==> config.mk <==
export PLATFORM = ihp-sg13g2
export DESIGN_NAME = vecdeser
export DESIGN_NICKNAME = d
export VERILOG_FILES = /design/src/rtl/vecdeser.sv
export SDC_FILE = /design/constraint.sdc
export NUM_CORES = 1
export LEC_CHECK = 0
export BUFFER_PORTS_ARGS = -buffer_cell sg13g2_buf_2
export CORE_ASPECT_RATIO = 0.5
export CORE_MARGIN = 20
export CORE_UTILIZATION = 55
export CTS_CLUSTER_SIZE = 7
export DETAILED_ROUTE_END_ITERATION = 12
export PLACE_DENSITY = 0.84
export SYNTH_ARGS = -nofsm -noshare
export SYNTH_HDL_FRONTEND = slang
export SYNTH_SLANG_ARGS = --single-unit
==> constraint.sdc <==
create_clock -name i_clk -period 2.45 [get_ports i_clk]
set_input_delay 0.245 -clock i_clk [delete_from_list [all_inputs] [get_ports i_clk]]
set_output_delay 0.245 -clock i_clk [all_outputs]
set_load 0.02 [all_outputs]
==> src/rtl/vecdeser.sv <==
// vecdeser: streaming scalar-to-vector deserializer.
// Packs COLS signed WIDTH-bit elements, accepted one per in handshake, into a
// registered vector. The vector is presented with its own valid/ready handshake.
// The first element accepted lands in o_f[1].
// Optional feature macro: VECDESER_MIN_EN adds o_fmin, the running signed
// minimum of the vector, which is valid whenever o_f_valid is 1.
//
// state | meaning
// ------+-------------------------------------------------------------
// FILL  | collecting elements into o_f[cnt+1], cnt = 0..COLS-1
// FULL  | vector complete, o_f_valid = 1, waiting for the consumer
module vecdeser #(
    parameter int COLS  = 4,
    parameter int WIDTH = 16
) (
    input  logic                          i_clk,
    input  logic                          i_reset,
    input  logic                          i_in_valid,
    output logic                          o_in_ready,
    input  logic signed [WIDTH-1:0]       i_in_data,
    output logic [COLS:1][WIDTH-1:0]      o_f,
`ifdef VECDESER_MIN_EN
    output logic signed [WIDTH-1:0]       o_fmin,
`endif
    output logic                          o_f_valid,
    input  logic                          i_f_ready
);

    localparam int CW = (COLS > 1) ? $clog2(COLS) : 1;

    typedef enum logic {FILL = 1'b0, FULL = 1'b1} state_t;

    state_t                   r_state;
    state_t                   w_state_nxt;
    logic [CW-1:0]            r_cnt;
    logic [COLS:1][WIDTH-1:0] r_f;
    logic                     w_accept;
    logic                     w_out;
    logic                     w_last;
    logic [COLS:1]            w_wr_sel;

    assign w_last   = (r_cnt == CW'(COLS - 1));
    assign w_accept = i_in_valid && o_in_ready;
    assign w_out    = o_f_valid && i_f_ready;

    // State register
    always_ff @(posedge i_clk) begin
        if (i_reset) begin
            r_state <= FILL;
        end else begin
            r_state <= w_state_nxt;
        end
    end

    // Next-state logic; with COLS == 1 a simultaneous drain and refill keeps FULL
    always_comb begin
        w_state_nxt = r_state;
        case (r_state)
            FILL: begin
                if (w_accept && w_last) begin
                    w_state_nxt = FULL;
                end
            end
            FULL: begin
                if (w_out) begin
                    w_state_nxt = (w_accept && (COLS == 1)) ? FULL : FILL;
                end
            end
            default: w_state_nxt = FILL;
        endcase
    end

    // Output logic: handshake flags and one-hot element write select
    always_comb begin
        o_in_ready = !i_reset && ((r_state == FILL) || i_f_ready);
        o_f_valid  = (r_state == FULL);
        w_wr_sel   = '0;
        if (w_accept) begin
            if (r_state == FULL) begin
                w_wr_sel[1] = 1'b1;
            end else begin
                for (int i = 1; i <= COLS; i++) begin
                    if (r_cnt == CW'(i - 1)) begin
                        w_wr_sel[i] = 1'b1;
                    end
                end
            end
        end
    end

    // Datapath: element counter and vector storage
    always_ff @(posedge i_clk) begin
        if (i_reset) begin
            r_cnt <= '0;
            r_f   <= '0;
        end else begin
            if (w_accept) begin
                if (r_state == FULL) begin
                    r_cnt <= (COLS == 1) ? CW'(0) : CW'(1);
                end else begin
                    r_cnt <= w_last ? CW'(0) : r_cnt + CW'(1);
                end
            end
            for (int i = 1; i <= COLS; i++) begin
                if (w_wr_sel[i]) begin
                    r_f[i] <= i_in_data;
                end
            end
        end
    end

    assign o_f = r_f;

`ifdef VECDESER_MIN_EN
    logic signed [WIDTH-1:0] r_fmin;

    // Running minimum, restarted by each write to the first element; ties keep the earlier value
    always_ff @(posedge i_clk) begin
        if (i_reset) begin
            r_fmin <= '0;
        end else if (w_wr_sel[1]) begin
            r_fmin <= i_in_data;
        end else if (w_accept && (i_in_data < r_fmin)) begin
            r_fmin <= i_in_data;
        end
    end

    assign o_fmin = r_fmin;
`endif

endmodule

==> ihp-sg13g2_excerpts/config.mk <==
# Some lines of ihp-sg13g2/config.mk
# A value set with ?= is a default, which the design's own settings replace.
export DONT_USE_CELLS += \
sg13g2_lgcp_1 \
sg13g2_sighold \
sg13g2_slgcp_1 \
sg13g2_dfrbp_2
export MIN_ROUTING_LAYER    ?= Metal2
export MAX_ROUTING_LAYER    ?= Metal5
==> ihp-sg13g2_excerpts/tech.lef <==
# Some lines of ihp-sg13g2/lef/sg13g2_tech.lef
LAYER Metal1
  TYPE ROUTING ;
  DIRECTION HORIZONTAL ;
  PITCH 0.42 ;
  WIDTH 0.16 ;
END Metal1
LAYER Metal2
  TYPE ROUTING ;
  DIRECTION VERTICAL ;
  PITCH 0.48 ;
  WIDTH 0.20 ;
END Metal2
LAYER Metal3
  TYPE ROUTING ;
  DIRECTION HORIZONTAL ;
  PITCH 0.42 ;
  WIDTH 0.20 ;
END Metal3
LAYER Metal4
  TYPE ROUTING ;
  DIRECTION VERTICAL ;
  PITCH 0.48 ;
  WIDTH 0.20 ;
END Metal4
LAYER Metal5
  TYPE ROUTING ;
  DIRECTION HORIZONTAL ;
  PITCH 0.42 ;
  WIDTH 0.20 ;
END Metal5
# Some lines of ihp-sg13g2/lef/sg13g2_stdcell.lef
SITE CoreSite
  CLASS CORE ;
  SIZE 0.48 BY 3.78 ;
END CoreSite
==> ihp-sg13g2_excerpts/setRC.tcl <==
# Some lines of ihp-sg13g2/setRC.tcl
# Resistance in kohm and capacitance in pF, per um of wire. Final timing uses extracted values instead.
set_layer_rc -layer Metal2 -resistance 2.53519E-03 -capacitance 1.69121E-04
set_layer_rc -layer Metal3 -resistance 1.54329E-03 -capacitance 1.82832E-04
set_layer_rc -layer Metal4 -resistance 6.31424E-04 -capacitance 1.66454E-04
set_layer_rc -layer Metal5 -resistance 6.84051E-04 -capacitance 8.57431E-05
set_wire_rc -signal -resistance 2.07259E-03 -capacitance 1.73072E-04
set_wire_rc -clock -resistance 2.48603E-03 -capacitance 1.44812E-04
==> ihp-sg13g2_excerpts/cells.lib <==
/* An excerpt, not the whole library; the values are those that the flow read. Cells: for some kinds
   of gate, the type with the most total area after synthesis (run 1). It also covers part of the
   worst setup path after layout (run 1). Delay tables are given for some arcs of that path. Further
   tables are examples, with their first few index points only. Other cells, attributes and tables
   are omitted. */
/* ihp-sg13g2/lib/sg13g2_stdcell_typ_1p20V_25C.lib */
library (sg13g2_stdcell_typ_1p20V_25C) {
  delay_model : table_lookup;
  capacitive_load_unit (1,pf);
  leakage_power_unit : "1pW";
  time_unit : "1ns";
  voltage_unit : "1V";
  nom_temperature : 25;
  nom_voltage : 1.2;
  operating_conditions (sg13g2_stdcell_typ_1p20V_25C) {
    process : 1;
    temperature : 25;
    voltage : 1.2;
  }
  lu_table_template (TIMING_DELAY_7x7ds1) {
    variable_1 : input_net_transition;
    variable_2 : total_output_net_capacitance;
  }
  power_lut_template (passive_POWER_7x1ds1) {
    variable_1 : input_transition_time;
  }
  cell (sg13g2_buf_1) {
    area : 7.2576;
    cell_leakage_power : 110.317;
    pin (X) {
      direction : "output";
      function : "A";
      timing () {
        related_pin : "A";
        timing_sense : positive_unate;
        timing_type : combinational;
        cell_rise (TIMING_DELAY_7x7ds1) {
          index_1 ("0.0186, 0.0966, 0.174, 0.3294, 0.6408, 1.263, 2.5074");
          index_2 ("0.001, 0.0234, 0.039, 0.0648, 0.108, 0.18, 0.3");
          values ( \
            "0.0497009, 0.115315, 0.158891, 0.230819, 0.350969, 0.551218, 0.884669", \
            "0.0829743, 0.149228, 0.192875, 0.26469, 0.385024, 0.585176, 0.91895", \
            "0.103788, 0.170779, 0.214343, 0.286279, 0.406452, 0.606907, 0.940268", \
            "0.132908, 0.202704, 0.246186, 0.317797, 0.437829, 0.63809, 0.971759", \
            "0.172056, 0.249008, 0.292117, 0.363637, 0.483223, 0.683356, 1.01661", \
            "0.224761, 0.315172, 0.358203, 0.429152, 0.5489, 0.747993, 1.08054", \
            "0.295565, 0.406667, 0.45348, 0.525325, 0.64542, 0.845755, 1.1786" \
          );
        }
      }
    }
    pin (A) {
      direction : "input";
      capacitance : 0.00226339;
      rise_capacitance : 0.00229273;
      fall_capacitance : 0.00223405;
    }
  }
  cell (sg13g2_dfrbpq_1) {
    area : 48.9888;
    cell_leakage_power : 510.516;
    pin (Q) {
      direction : "output";
      function : "IQ";
    }
    pin (CLK) {
      direction : "input";
      capacitance : 0.00276968;
      rise_capacitance : 0.00296935;
      fall_capacitance : 0.00253673;
      internal_power () {
        rise_power (passive_POWER_7x1ds1) {
          index_1 ("0.0186, 0.0966");
          values ( \
            "0.0110468, 0.0106605" \
          );
        }
      }
    }
    pin (D) {
      direction : "input";
      capacitance : 0.00141962;
      rise_capacitance : 0.00140953;
      fall_capacitance : 0.00142972;
    }
    pin (RESET_B) {
      direction : "input";
      capacitance : 0.00508666;
      rise_capacitance : 0.00509659;
      fall_capacitance : 0.00507838;
    }
    ff (IQ,IQN) {
      clear : "RESET_B'";
      clocked_on : "CLK";
      next_state : "D";
    }
  }
  cell (sg13g2_mux2_1) {
    area : 18.144;
    cell_leakage_power : 246.339;
    pin (X) {
      direction : "output";
      function : "(!S*A0)+(S*A1)";
    }
    pin (A0) {
      direction : "input";
      capacitance : 0.00278055;
      rise_capacitance : 0.00282301;
      fall_capacitance : 0.00273808;
    }
    pin (A1) {
      direction : "input";
      capacitance : 0.00288461;
      rise_capacitance : 0.0029269;
      fall_capacitance : 0.00284232;
    }
    pin (S) {
      direction : "input";
      capacitance : 0.00505031;
      rise_capacitance : 0.00509659;
      fall_capacitance : 0.00500403;
    }
  }
  cell (sg13g2_nor2b_1) {
    area : 9.072;
    cell_leakage_power : 130.258;
    pin (Y) {
      direction : "output";
      function : "!(A+!B_N)";
    }
    pin (A) {
      direction : "input";
      capacitance : 0.00292348;
      rise_capacitance : 0.00299738;
      fall_capacitance : 0.00284958;
    }
    pin (B_N) {
      direction : "input";
      capacitance : 0.00226593;
      rise_capacitance : 0.00229613;
      fall_capacitance : 0.00223574;
    }
  }
  cell (sg13g2_nor4_2) {
    area : 21.7728;
    pin (Y) {
      direction : "output";
      function : "!(A+B+C+D)";
      timing () {
        related_pin : "D";
        timing_sense : negative_unate;
        timing_type : combinational;
        cell_rise (TIMING_DELAY_7x7ds1) {
          index_1 ("0.0186, 0.0966, 0.174, 0.3294, 0.6408, 1.263, 2.5074");
          index_2 ("0.001, 0.0468, 0.078, 0.1296, 0.216, 0.36, 0.6");
          values ( \
            "0.0622659, 0.339914, 0.524625, 0.829638, 1.33947, 2.18925, 3.60652", \
            "0.0865372, 0.365531, 0.550956, 0.856861, 1.36738, 2.21835, 3.6346", \
            "0.10441, 0.392836, 0.578081, 0.88404, 1.39485, 2.24543, 3.66182", \
            "0.129409, 0.45039, 0.636735, 0.941819, 1.453, 2.30386, 3.72115", \
            "0.166101, 0.55329, 0.753328, 1.06395, 1.57442, 2.42375, 3.84058", \
            "0.220015, 0.705173, 0.942359, 1.28658, 1.81679, 2.66525, 4.07752", \
            "0.301002, 0.919793, 1.21571, 1.63282, 2.23821, 3.14494, 4.57077" \
          );
        }
      }
    }
    pin (A) {
      direction : "input";
      capacitance : 0.00575888;
      rise_capacitance : 0.00569235;
      fall_capacitance : 0.0058254;
    }
    pin (B) {
      direction : "input";
      capacitance : 0.00571716;
      rise_capacitance : 0.00569981;
      fall_capacitance : 0.0057345;
    }
    pin (C) {
      direction : "input";
      capacitance : 0.00567206;
      rise_capacitance : 0.00570015;
      fall_capacitance : 0.00564397;
    }
    pin (D) {
      direction : "input";
      capacitance : 0.00553397;
      rise_capacitance : 0.00571868;
      fall_capacitance : 0.00534926;
    }
  }
}
* After elaboration in Yosys (flattened, before gate mapping)
Index checks and enable logic that the tools add are counted.
Storage, ports and cells: bits in registers 67, input port bits 20, output and inout bits 66, word-level logic and storage cells 30
Cells by class: add/subtract/negate cells 1, equality and inequality tests 3, multiplexer cells 12, bitwise operators 1, reduce and logical (&&, ||, !) cells 7
Operators with widths (number):
- $mux 1 | 7
- $eq 2x2->1 const B | 2
- $logic_and 1x1->1 | 4
- $mux 2 | 2
- $mux 4 | 1
- $mux 3 | 1
- $add 2x1->2 const B | 1
- $eq 2x1->1 const B | 1
- $logic_not 2->1 | 1
- $pmux 1 s2 | 1
- $logic_not 1->1 | 1
- $logic_or 1x1->1 | 1
- $not 1->1 | 1

* Depth between registers and ports, before layout
Gate-level depths: netlist (run 1).
depth in word-level cells 7, mapped depth 5, depth with buffers taken out 3

* Worst setup path after synthesis (run 1)
Ideal clock, no wire load.
path type register to register, start register r_state (netlist: o_f_valid), end register r_f (netlist bit o_f[16]), setup time 0.122 ns, arrival time 1.030 ns, data required time 2.328 ns, slack 1.299 ns, stages on the path, launching flop included 5, path buffers 1, clock period less this slack 1.151 ns, cells stage by stage dfrbpq_1 nand2b_2 nor4_2 buf_8 mux2_1
On the way: longest elaborated chain between the ends 5, elaborated cells on any way between the ends 6, classes of those cells mux (2); bitwise (1); reduce/logical (3)
Ends and longest elaborated chain:
- from (decl) | RTL line 33 | state_t r_state;
- from (signal assigned) | RTL line 51 | r_state <= w_state_nxt;
- $not 1->1 | RTL line 75 | o_in_ready = !i_reset && ((r_state == FILL) || i_f_ready);
- $logic_or 1x1->1 | RTL line 75
- $logic_and 1x1->1 | RTL line 75
- $logic_and 1x1->1 | RTL line 43 | assign w_accept = i_in_valid && o_in_ready;
- $mux 4 * | RTL line 78 | if (w_accept) begin
- to (signal, indexed assignment) | RTL line 106 | r_f[i] <= i_in_data;
- to (decl) | RTL line 36 | logic [COLS:1][WIDTH-1:0] r_f;
Every way passes the cells marked *; elsewhere a longest branch is shown, timed or not. A chain may end at the register's enable or synchronous reset.

* Worst setup path after layout (run 1)
start register r_state (netlist: o_f_valid), end register r_f (netlist bit o_f[30])
The elaborated chain is that of the path after synthesis.

* The excerpt's cells in the synthesized netlist (run 1)
Instances and area:
- dfrbpq_1 | number 67, area 3282.2 um2
- mux2_1 | number 58, area 1052.4 um2
- nor2b_1 | number 81, area 734.8 um2
- buf_1 | number 10, area 72.6 um2
- nor4_2 | number 1, area 21.8 um2
- types not in the excerpt (18) | number 31, area 399.2 um2
- all cells | number 248, area 5563.0 um2

* Cell delays on the worst setup path of the routed design (run 1)
Extracted parasitics: loads include the wires, and delays are computed at the effective capacitance, not at the whole load.
Launch: path type register to register, launch clock arrival 0.2828 ns
Arcs:
- dfrbpq_1 | arc CLK->Q, transitions rise->fall, input wire delay 0.0000 ns, input slew 0.0270 ns, load capacitance 0.0232 pF, arc delay 0.2126 ns, arrival at the output 0.4953 ns
- nand2b_2 | arc A_N->Y, transitions fall->fall, input wire delay 0.0004 ns, input slew 0.0774 ns, load capacitance 0.0220 pF, arc delay 0.1607 ns, arrival at the output 0.6564 ns
- nor4_2 | arc D->Y, transitions fall->rise, input wire delay 0.0001 ns, input slew 0.0813 ns, load capacitance 0.0373 pF, arc delay 0.3024 ns, arrival at the output 0.9589 ns
- buf_1 | arc A->X, transitions rise->rise, input wire delay 0.0004 ns, input slew 0.3605 ns, load capacitance 0.0464 pF, arc delay 0.2710 ns, arrival at the output 1.2303 ns
- mux2_1 | arc S->X, transitions rise->fall, input wire delay 0.0004 ns, input slew 0.1948 ns, load capacitance 0.0061 pF, arc delay 0.2122 ns, arrival at the output 1.4430 ns
At the end point: arrival time 1.4431 ns, data required time 2.6157 ns, slack 1.1726 ns

==> qor.csv, run 1 <==
metric,value,unit
arrival time at the worst endpoint,1.44,ns
placed cell area,6804,sq um
layout cell share with drive strength beyond 1,0.2558,
Synth area leader,dfrbpq_1,
CP Max Fanout,7,
DR pass1 iterations,4,
"Clk pin slew, worst setup/hold paths",0.03,ns
Critical Path Start Type,register,
post-synthesis sequential area ratio,0.5900,
Final Wtd Congestion,0.5243,
"Distinct cells, synth",23,
Worst Setup End Kind,register,
post-CTS sizing,0,
Pleak,0.1915,uW
Vias/cell,4.959,
final setup fails,0,
Syn Area/Cell,22.43,sq um
clock sink count,67,
final std cells w/o fill,434,
Vias,2152,
Buffers on Ports,85,
Worst Path Required,2.62,ns
Worst-Margin Slew,0.3841,ns
maximum clock rate,782.9,MHz
final worst-path cycle share,0.5214,
worst hold slack,0.1672,ns
Final nets,443,
routed wire length,10820,um
R2R Path Start,o_f_valid$_SDFF_PP0_,
failing checks,max-fanout violations,
Ports,86,
CTS root buffer,buf_8,
CTS tree,done,
final instance area,7624,sq um
Core Region,9634,sq um
"Hold-fix buffers, CTS",0,
row count,18,
synthesized netlist cell count,248,
vias in the first global route,2391,
peak supply drop,2.954,mV
CTS Buf Count,17,
Critical Path Sink,o_f[30]$_SDFFE_PP0P_,
Max Cap Viol,0,
initial antenna violation count,0,
Die Area,20250,sq um
"Hold Vio Cnt, Final",0,
relative slew slack,0.8468,
Fill cells,354,
setup_tns,0,ns
top post-synthesis cells by count,"81 x nor2b_1, 67 x dfrbpq_1, 58 x mux2_1, 10 x buf_1, 6 x mux2_2",
crit path launch,o_f_valid$_SDFF_PP0_,
DRC,0,
GRT Util Overall,0.07411,
total power,3116,uW
H-tree levels,4,
first-pass GRT wire length,16730,um
R2R Setup Slk,1.17,ns
n_diodes,0,
Post-Syn Area,5563,sq um
Die H,111.1,um
max-fanout violation count,1,
FF-to-FF path depth,4,
placed insts,404,
pin count of the biggest net entering global routing,17,
min Tclk post-route,1.277,ns
Setup Buffers After CTS,0,
Synthesis Warnings,1,
worst skew pair latency,0.29,ns
PwrDens,408.7,nW/um^2
RSZ-0062 raised after global routing,no,
post-route antenna net violation count,0,
status,finished with violations,
Synth area leaders,"dfrbpq_1 59%, mux2_1 19%, nor2b_1 13%, mux2_2 2.2%, buf_1 1.3%",
Synth Flop Type,dfrbpq_1,
Worst Hold Class,primary input to register,
initial cell density of the core,0.5774,
clk_skew,0.006165,ns
Crit Path Class,register to register,
Final Max Tran Viols,0,
Clock Tree Buf Depth,2,
Die W,182.2,um
initial drt markers,76,
Final HPWL DP,8292,um
P&R area growth vs syn,37.05,%
"count leader, synth",nor2b_1,
wire per inst,24.93,um
grt ovf,0,
post-synth top area share,0.5900,
n_taps,0,
r2r endpoint,o_f[30]$_SDFFE_PP0P_,
post-synthesis register bit count,67,
Hold Crit Depth,2,
==> worst max-delay path: stages, from the launching register on <==
cell and delay, ns:
dfrbpq_1 0.21, nand2b_2 0.16, nor4_2 0.30, buf_1 0.27, mux2_1 0.21
==> logic make-up (layout without fill, tap and decap cells) <==
logic type,after synthesis,in the layout,share of synthesized area
AO/OA/AOI/OAI,6,6,0.01109
multiplexers,64,64,0.2107
buffers and inverters,18,138,0.03098
AND/OR/NAND/NOR,92,92,0.1559
other,1,67,0.001305
flip-flops,67,67,0.5900
==> per-layer routing <==
metal   wire length [um]  GRT usage  share of wire  vias to the layer above
Metal3              4417     0.1103           0.41                       26
Metal5                14          0         0.0013                        -
Metal4               128          0          0.012                        2
Metal1                 -          -              -                     1171
Metal2              6258     0.1977           0.58                      953
==> through the flow <==
stage | setup slack, ns | util
floorplan | 1.299 | -
global placement | 1.065 | 0.7062
detailed placement | 0.9925 | 0.7062
CTS | 1.159 | 0.7913
global route | 1.074 | 0.7913
finish | 1.173 | 0.7913
==> worst min path at each step <==
stage	slack, ns	startpoint	to
final	0.17	i_in_data[5]	o_f[21]$_SDFFE_PP0P_
after global routing	0.15	i_in_data[4]	o_f[52]$_SDFFE_PP0P_
after CTS	0.14	i_in_data[5]	o_f[21]$_SDFFE_PP0P_
after detailed placement	0.33	r_cnt[0]$_SDFFE_PP0P_	r_cnt[0]$_SDFFE_PP0P_
after global placement	0.31	r_cnt[0]$_SDFFE_PP0P_	r_cnt[0]$_SDFFE_PP0P_
after floorplan	0.30	r_cnt[0]$_SDFFE_PP0P_	r_cnt[0]$_SDFFE_PP0P_
==> final cells by class <==
class	instances	area [sq um]	share of cell area
sequential	67	3282	0.4305
multi-input combinational	162	2101	0.2756
timing repair buffer	106	923.5	0.1211
clock buffer	17	749.3	0.09829
tie	67	486.3	0.06378
clock inverter	13	70.76	0.009281
inverter	2	10.89	0.001428
==> flip-flops by register name, summed over array words and instances (netlist names) <==
name / count
o_f: 64
o_f_valid: 1
r_cnt: 2
==> power by group <==
group	switching, uW	internal [uW]
sequential	14.4	1540
clock	393	990
combinational	95.2	87.6
total	502	2610
==> placed cells by master (no fill, tap or decap) <==
| cell type | count |
|---|---|
| a21o_1 | 2 |
| a21oi_1 | 3 |
| and2_1 | 1 |
| buf_1 | 21 |
| buf_16 | 16 |
| buf_2 | 85 |
| buf_8 | 1 |
| dfrbpq_1 | 67 |
| inv_1 | 15 |
| mux2_1 | 58 |
| mux2_2 | 6 |
| nand2_1 | 1 |
| nand2b_1 | 2 |
| nand2b_2 | 1 |
| nand3_1 | 1 |
| nand3b_1 | 1 |
| nor2b_1 | 81 |
| nor3_1 | 1 |
| nor3_2 | 1 |
| nor4_2 | 1 |
| o21ai_1 | 1 |
| or4_1 | 1 |
| tiehi | 67 |
No activity file was read; power rests on OpenSTA's default activity.
==> run 2: changes to the inputs <==
--- a/config.mk
+++ b/config.mk
@@ -8,10 +8,10 @@
 export BUFFER_PORTS_ARGS = -buffer_cell sg13g2_buf_2
 export CORE_ASPECT_RATIO = 0.5
 export CORE_MARGIN = 20
-export CORE_UTILIZATION = 55
+export CORE_UTILIZATION = 48
 export CTS_CLUSTER_SIZE = 7
 export DETAILED_ROUTE_END_ITERATION = 12
-export PLACE_DENSITY = 0.84
+export PLACE_DENSITY = 0.78
 export SYNTH_ARGS = -nofsm -noshare
 export SYNTH_HDL_FRONTEND = slang
 export SYNTH_SLANG_ARGS = --single-unit
==> constraint.sdc (replaced) <==
create_clock -name i_clk -period 1.1 [get_ports i_clk]
set_input_delay 0.11 -clock i_clk [delete_from_list [all_inputs] [get_ports i_clk]]
set_output_delay 0.11 -clock i_clk [all_outputs]
set_load 0.02 [all_outputs]
==> qor.csv, run 2 (synthesis results as in run 1) <==
metric,value,unit
relative slew slack,0.9220,
R2R Setup Slk,0.05,ns
Worst Path Required,1.26,ns
Die H,116.1,um
"Hold Vio Cnt, Final",0,
layout cell share with drive strength beyond 1,0.2653,
crit-path cells,nand2b_2 > nor4_2 > buf_1 > buf_8 > mux2_1,
maximum clock rate,956.2,MHz
CTS root buffer,buf_8,
post-route antenna net violation count,0,
vias in the first global route,2424,
Ports,86,
CP Depth,5,
Critical Path Sink,o_f[29]$_SDFFE_PP0P_,
max-fanout violation count,1,
Largest register FFs,64,
Die W,192.2,um
Setup Buffers After CTS,0,
placed cell area,6898,sq um
failing checks,max-fanout violations,
"Hold-fix buffers, CTS",0,
R2R Path Start,o_f_valid$_SDFF_PP0_,
crit path launch,o_f_valid$_SDFF_PP0_,
"slowest stage delay, CP",0.20,ns
Pleak,0.2639,uW
H-tree levels,4,
Hold Crit Depth,2,
Worst-Margin Slew,0.1957,ns
initial cell density of the core,0.5107,
final setup fails,0,
arrival time at the worst endpoint,1.21,ns
Crit Path Class,register to register,
wire per inst,24.81,um
Max Cap Viol,0,
initial drt markers,74,
pre-CTS WS,0.01712,ns
PwrDens,902.1,nW/um^2
"Largest delay share family, worst path",simple AND/OR/NAND/NOR gates,
CTS Buf Count,17,
CTS tree,done,
CP Max Fanout,8,
CP Buf/Inv Count,2,
initial antenna violation count,0,
Critical Path Start Type,register,
final worst-path cycle share,0.9507,
n_diodes,0,
Clock Tree Buf Depth,2,
clock sink count,67,
row count,19,
DRC,0,
r2r endpoint,o_f[29]$_SDFFE_PP0P_,
status,finished with violations,
Register Area,3284,sq um
worst skew pair latency,0.29,ns
FF-to-FF path depth,5,
Buffers on Ports,85,
Final HPWL DP,8460,um
final instance area,7720,sq um
Vias,2155,
Worst path slowest cell,dfrbpq_2,
Final nets,450,
clk_skew,0.007792,ns
Die Area,22320,sq um
Final Wtd Congestion,0.5168,
n_taps,0,
min Tclk post-route,1.046,ns
pin count of the biggest net entering global routing,17,
"commonest non-fill, non-tap cell in the layout",buf_2,
GRT Util Overall,0.06685,
routed wire length,10940,um
DR pass1 iterations,4,
peak supply drop,11.53,mV
Vias/cell,4.887,
Worst Setup End Kind,register,
setup_tns,0,ns
Layout Utilization,0.7087,
first-pass GRT wire length,16730,um
Worst Hold Class,primary input to register,
"Clk pin slew, worst setup/hold paths",0.03,ns
RSZ-0062 raised after global routing,no,
PnR worst setup slack,0.05418,ns
multi-input logic area,2101,sq um
P&R area growth vs syn,38.78,%
Core Region,10890,sq um
grt ovf,0,
Fill cells,467,
Final Max Tran Viols,0,
most frequent cells in the layout,"87 x buf_2, 81 x nor2b_1, 67 x tiehi",
-- run 2: cell count changes in the layout (fill, tap and decap cells not counted), sizes merged --
cell / delta
buf: +7
-- run 2: stage by stage --
step / hold WS (ns) / std cells / power, uW
floorplan: 0.2284 / 314 / 3737
detailed placement: 0.3233 / 411 / 3902
finish: 0.02800 / 441 / 6965
CTS: 0.01564 / 441 / 7014
global route: 0.008776 / 441 / 7151
global placement: 0.3199 / 411 / 3890
-- run 2: worst min path at each step --
stage	start	endpoint
finish	i_in_data[14]	o_f[30]$_SDFFE_PP0P_
global route	i_in_data[14]	o_f[30]$_SDFFE_PP0P_
CTS	i_in_data[14]	o_f[30]$_SDFFE_PP0P_
detailed placement	i_in_data[14]	o_f[30]$_SDFFE_PP0P_
global placement	i_in_data[14]	o_f[46]$_SDFFE_PP0P_
floorplan	i_in_valid	r_cnt[0]$_SDFFE_PP0P_
-- run 2: repair_timing --
item                                    CTS  global route
gates resized for setup                   1             0
endpoints found under the setup margin    1             0
hold endpoints to repair                  0             0
-- run 2: report_power, final --
group | internal [uW] | switching [uW] | total [uW]
registers | 3420 | 30.7 | 3450
logic | 208 | 214 | 423
clock network | 2210 | 885 | 3090
total | 5830 | 1130 | 6960
-- run 2: area by class of cell --
| type | instances | share of cell area |
|---|---|---|
| multi-input cells | 162 | 0.2721 |
| inverters | 2 | 0.001410 |
| clock buffers | 17 | 0.09706 |
| flip-flops and latches | 67 | 0.4254 |
| repair buffers | 113 | 0.1318 |
| tie cells | 67 | 0.06298 |
| clock inverters | 13 | 0.009166 |
-- run 2: worst register-to-register path, stage delays in order, from the launching register on --
cell and delay [ns]:
dfrbpq_2 0.20, nand2b_2 0.15, nor4_2 0.17, buf_1 0.15
buf_8 0.11, mux2_1 0.15
-- run 2: layer usage --
metal   wire length, um  share of wire  GRT usage  vias up
Metal1                -              -          -     1188
Metal2             6376           0.58     0.1774      937
Metal3             4401           0.40    0.09876       30
Metal4              163          0.015          0        0
Metal5                0              0          0        -
==> run 3: changes to the inputs <==
--- a/config.mk
+++ b/config.mk
@@ -8,10 +8,10 @@
 export BUFFER_PORTS_ARGS = -buffer_cell sg13g2_buf_2
 export CORE_ASPECT_RATIO = 0.5
 export CORE_MARGIN = 20
-export CORE_UTILIZATION = 48
+export CORE_UTILIZATION = 55
 export CTS_CLUSTER_SIZE = 7
 export DETAILED_ROUTE_END_ITERATION = 12
-export PLACE_DENSITY = 0.78
+export PLACE_DENSITY = 0.84
 export SYNTH_ARGS = -nofsm -noshare
 export SYNTH_HDL_FRONTEND = slang
 export SYNTH_SLANG_ARGS = --single-unit
==> constraint.sdc (replaced) <==
create_clock -name i_clk -period 1.3 [get_ports i_clk]
set_input_delay 0.13 -clock i_clk [delete_from_list [all_inputs] [get_ports i_clk]]
set_output_delay 0.13 -clock i_clk [all_outputs]
set_load 0.02 [all_outputs]
==> qor.csv, run 3 (synthesis results as in run 1) <==
metric,value,unit
hold wc startpoint,i_in_data[5],
pin count of the biggest net entering global routing,17,
vias in the first global route,2388,
grt ovf,0,
peak supply drop,10.22,mV
DR WL Metal4,283,um
Hold Path End,o_f[53]$_SDFFE_PP0P_,
clock sink count,67,
Die H,111.1,um
Die Area,20250,sq um
Largest register FFs,64,
n_diodes,0,
Final HPWL DP,8459,um
Top Layer Used,Metal4,
Vias,2195,
Worst Hold Class,primary input to register,
arrival time at the worst endpoint,1.30,ns
wire per inst,25.56,um
Final Max Tran Viols,0,
setup_tns,0,ns
crit-path cells,nand2b_2 > nor4_2 > buf_1 > mux2_1,
DR pass1 iterations,4,
Worst Setup End Kind,register,
CTS tree,done,
Buffers on Ports,85,
row count,18,
RSZ-0062 raised after global routing,no,
DRC,0,
Crit Path Class,register to register,
layout cell share with drive strength beyond 1,0.2551,
initial drt markers,91,
Die W,182.2,um
failing checks,max-fanout violations,
Pleak,0.1873,uW
Fill cells,369,
post-route antenna net violation count,0,
first-pass GRT wire length,17100,um
most frequent cells in the layout,"86 x buf_2, 81 x nor2b_1, 67 x dfrbpq_1, 67 x tiehi, 58 x mux2_1",
final setup fails,0,
Worst-Margin Slew,0.2666,ns
status,finished with violations,
"Hold-fix buffers, CTS",0,
GRT Util Overall,0.07660,
min Tclk post-route,1.127,ns
relative slew slack,0.8937,
"Clk pin slew, worst setup/hold paths",0.03,ns
final worst-path cycle share,0.8670,
Critical Path Start Type,register,
Setup Buffers After CTS,0,
"commonest non-fill, non-tap cell in the layout",buf_2,
max-fanout violation count,1,
Final nets,448,
R2R Path Start,o_f_valid$_SDFF_PP0_,
maximum clock rate,887.2,MHz
Worst Path Required,1.47,ns
n_taps,0,
"Hold Vio Cnt, Final",0,
Hold Crit Depth,2,
initial cell density of the core,0.5774,
post-CTS sizing,0,
r2r endpoint,o_f[31]$_SDFFE_PP0P_,
Ports,86,
Clock Tree Buf Depth,2,
Core Region,9634,sq um
Layout Utilization,0.7953,
clk_skew,0.003087,ns
WL Metal3,4331,um
"slowest stage delay, CP",0.25,ns
routed wire length,11220,um
Worst path slowest cell,buf_1,
Register Area,3282,sq um
WL Metal2,6604,um
initial antenna violation count,0,
PwrDens,767.9,nW/um^2
FF-to-FF path depth,4,
Max Cap Viol,0,
CTS root buffer,buf_8,
CTS Buf Count,17,
Final Wtd Congestion,0.5238,
P&R area growth vs syn,37.74,%
R2R Setup Slk,0.17,ns
multi-input logic area,2101,sq um
CP Max Fanout,7,
Vias/cell,5.000,
H-tree levels,4,
worst skew pair latency,0.29,ns
run 3: where the power goes:
group / switching [uW] / internal (uW)
clock: 745 / 1870
sequential: 26.3 / 2890
combinational: 184 / 167
total: 955 / 4930
run 3: worst max-delay path by stage:
stage	from	depth (start not counted)	end
finish	o_f_valid$_SDFF_PP0_	4	o_f[31]$_SDFFE_PP0P_
global route	o_f_valid$_SDFF_PP0_	4	o_f[31]$_SDFFE_PP0P_
CTS	o_f_valid$_SDFF_PP0_	4	o_f[31]$_SDFFE_PP0P_
detailed placement	o_f_valid$_SDFF_PP0_	4	o_f[7]$_SDFFE_PP0P_
global placement	r_cnt[1]$_SDFFE_PP0P_	4	o_f[10]$_SDFFE_PP0P_
floorplan	o_f_valid$_SDFF_PP0_	4	o_f[16]$_SDFFE_PP0P_
run 3: layer usage:
metal	GRT usage	vias to the layer above
Metal3	0.1079	40
Metal5	0	-
Metal2	0.2116	969
Metal1	-	1186
Metal4	0.0009081	0
run 3: layout make-up:
| cell class | count | area share |
|---|---|---|
| Multi-Input combinational cell | 162 | 0.2742 |
| Inverter | 2 | 0.001421 |
| Clock inverter | 13 | 0.009235 |
| Timing Repair Buffer | 111 | 0.1255 |
| Clock buffer | 17 | 0.09780 |
| Tie cell | 67 | 0.06346 |
| Sequential cell | 67 | 0.4284 |
run 3: critical path, delay by kind of cell (launching register included):
family	cells	cell delay, ns
multiplexers	1	0.21
AND/OR/NAND/NOR	2	0.33
buffers and inverters	1	0.25
flip-flops	1	0.21
run 3: stage by stage:
step	setup slack, ns	hold slack (ns)	area (sq um)	power, uW	cells
2_1_floorplan	0.1486	0.2484	6042	3162	314
3_3_place_gp	0.2580	0.3246	6842	3280	409
3_5_place_dp	0.1825	0.3299	6842	3291	409
4_1_cts	0.1714	0.03600	7662	5918	439
5_1_grt	0.1036	0.04272	7662	6026	439
6_report	0.1728	0.04968	7662	5884	439
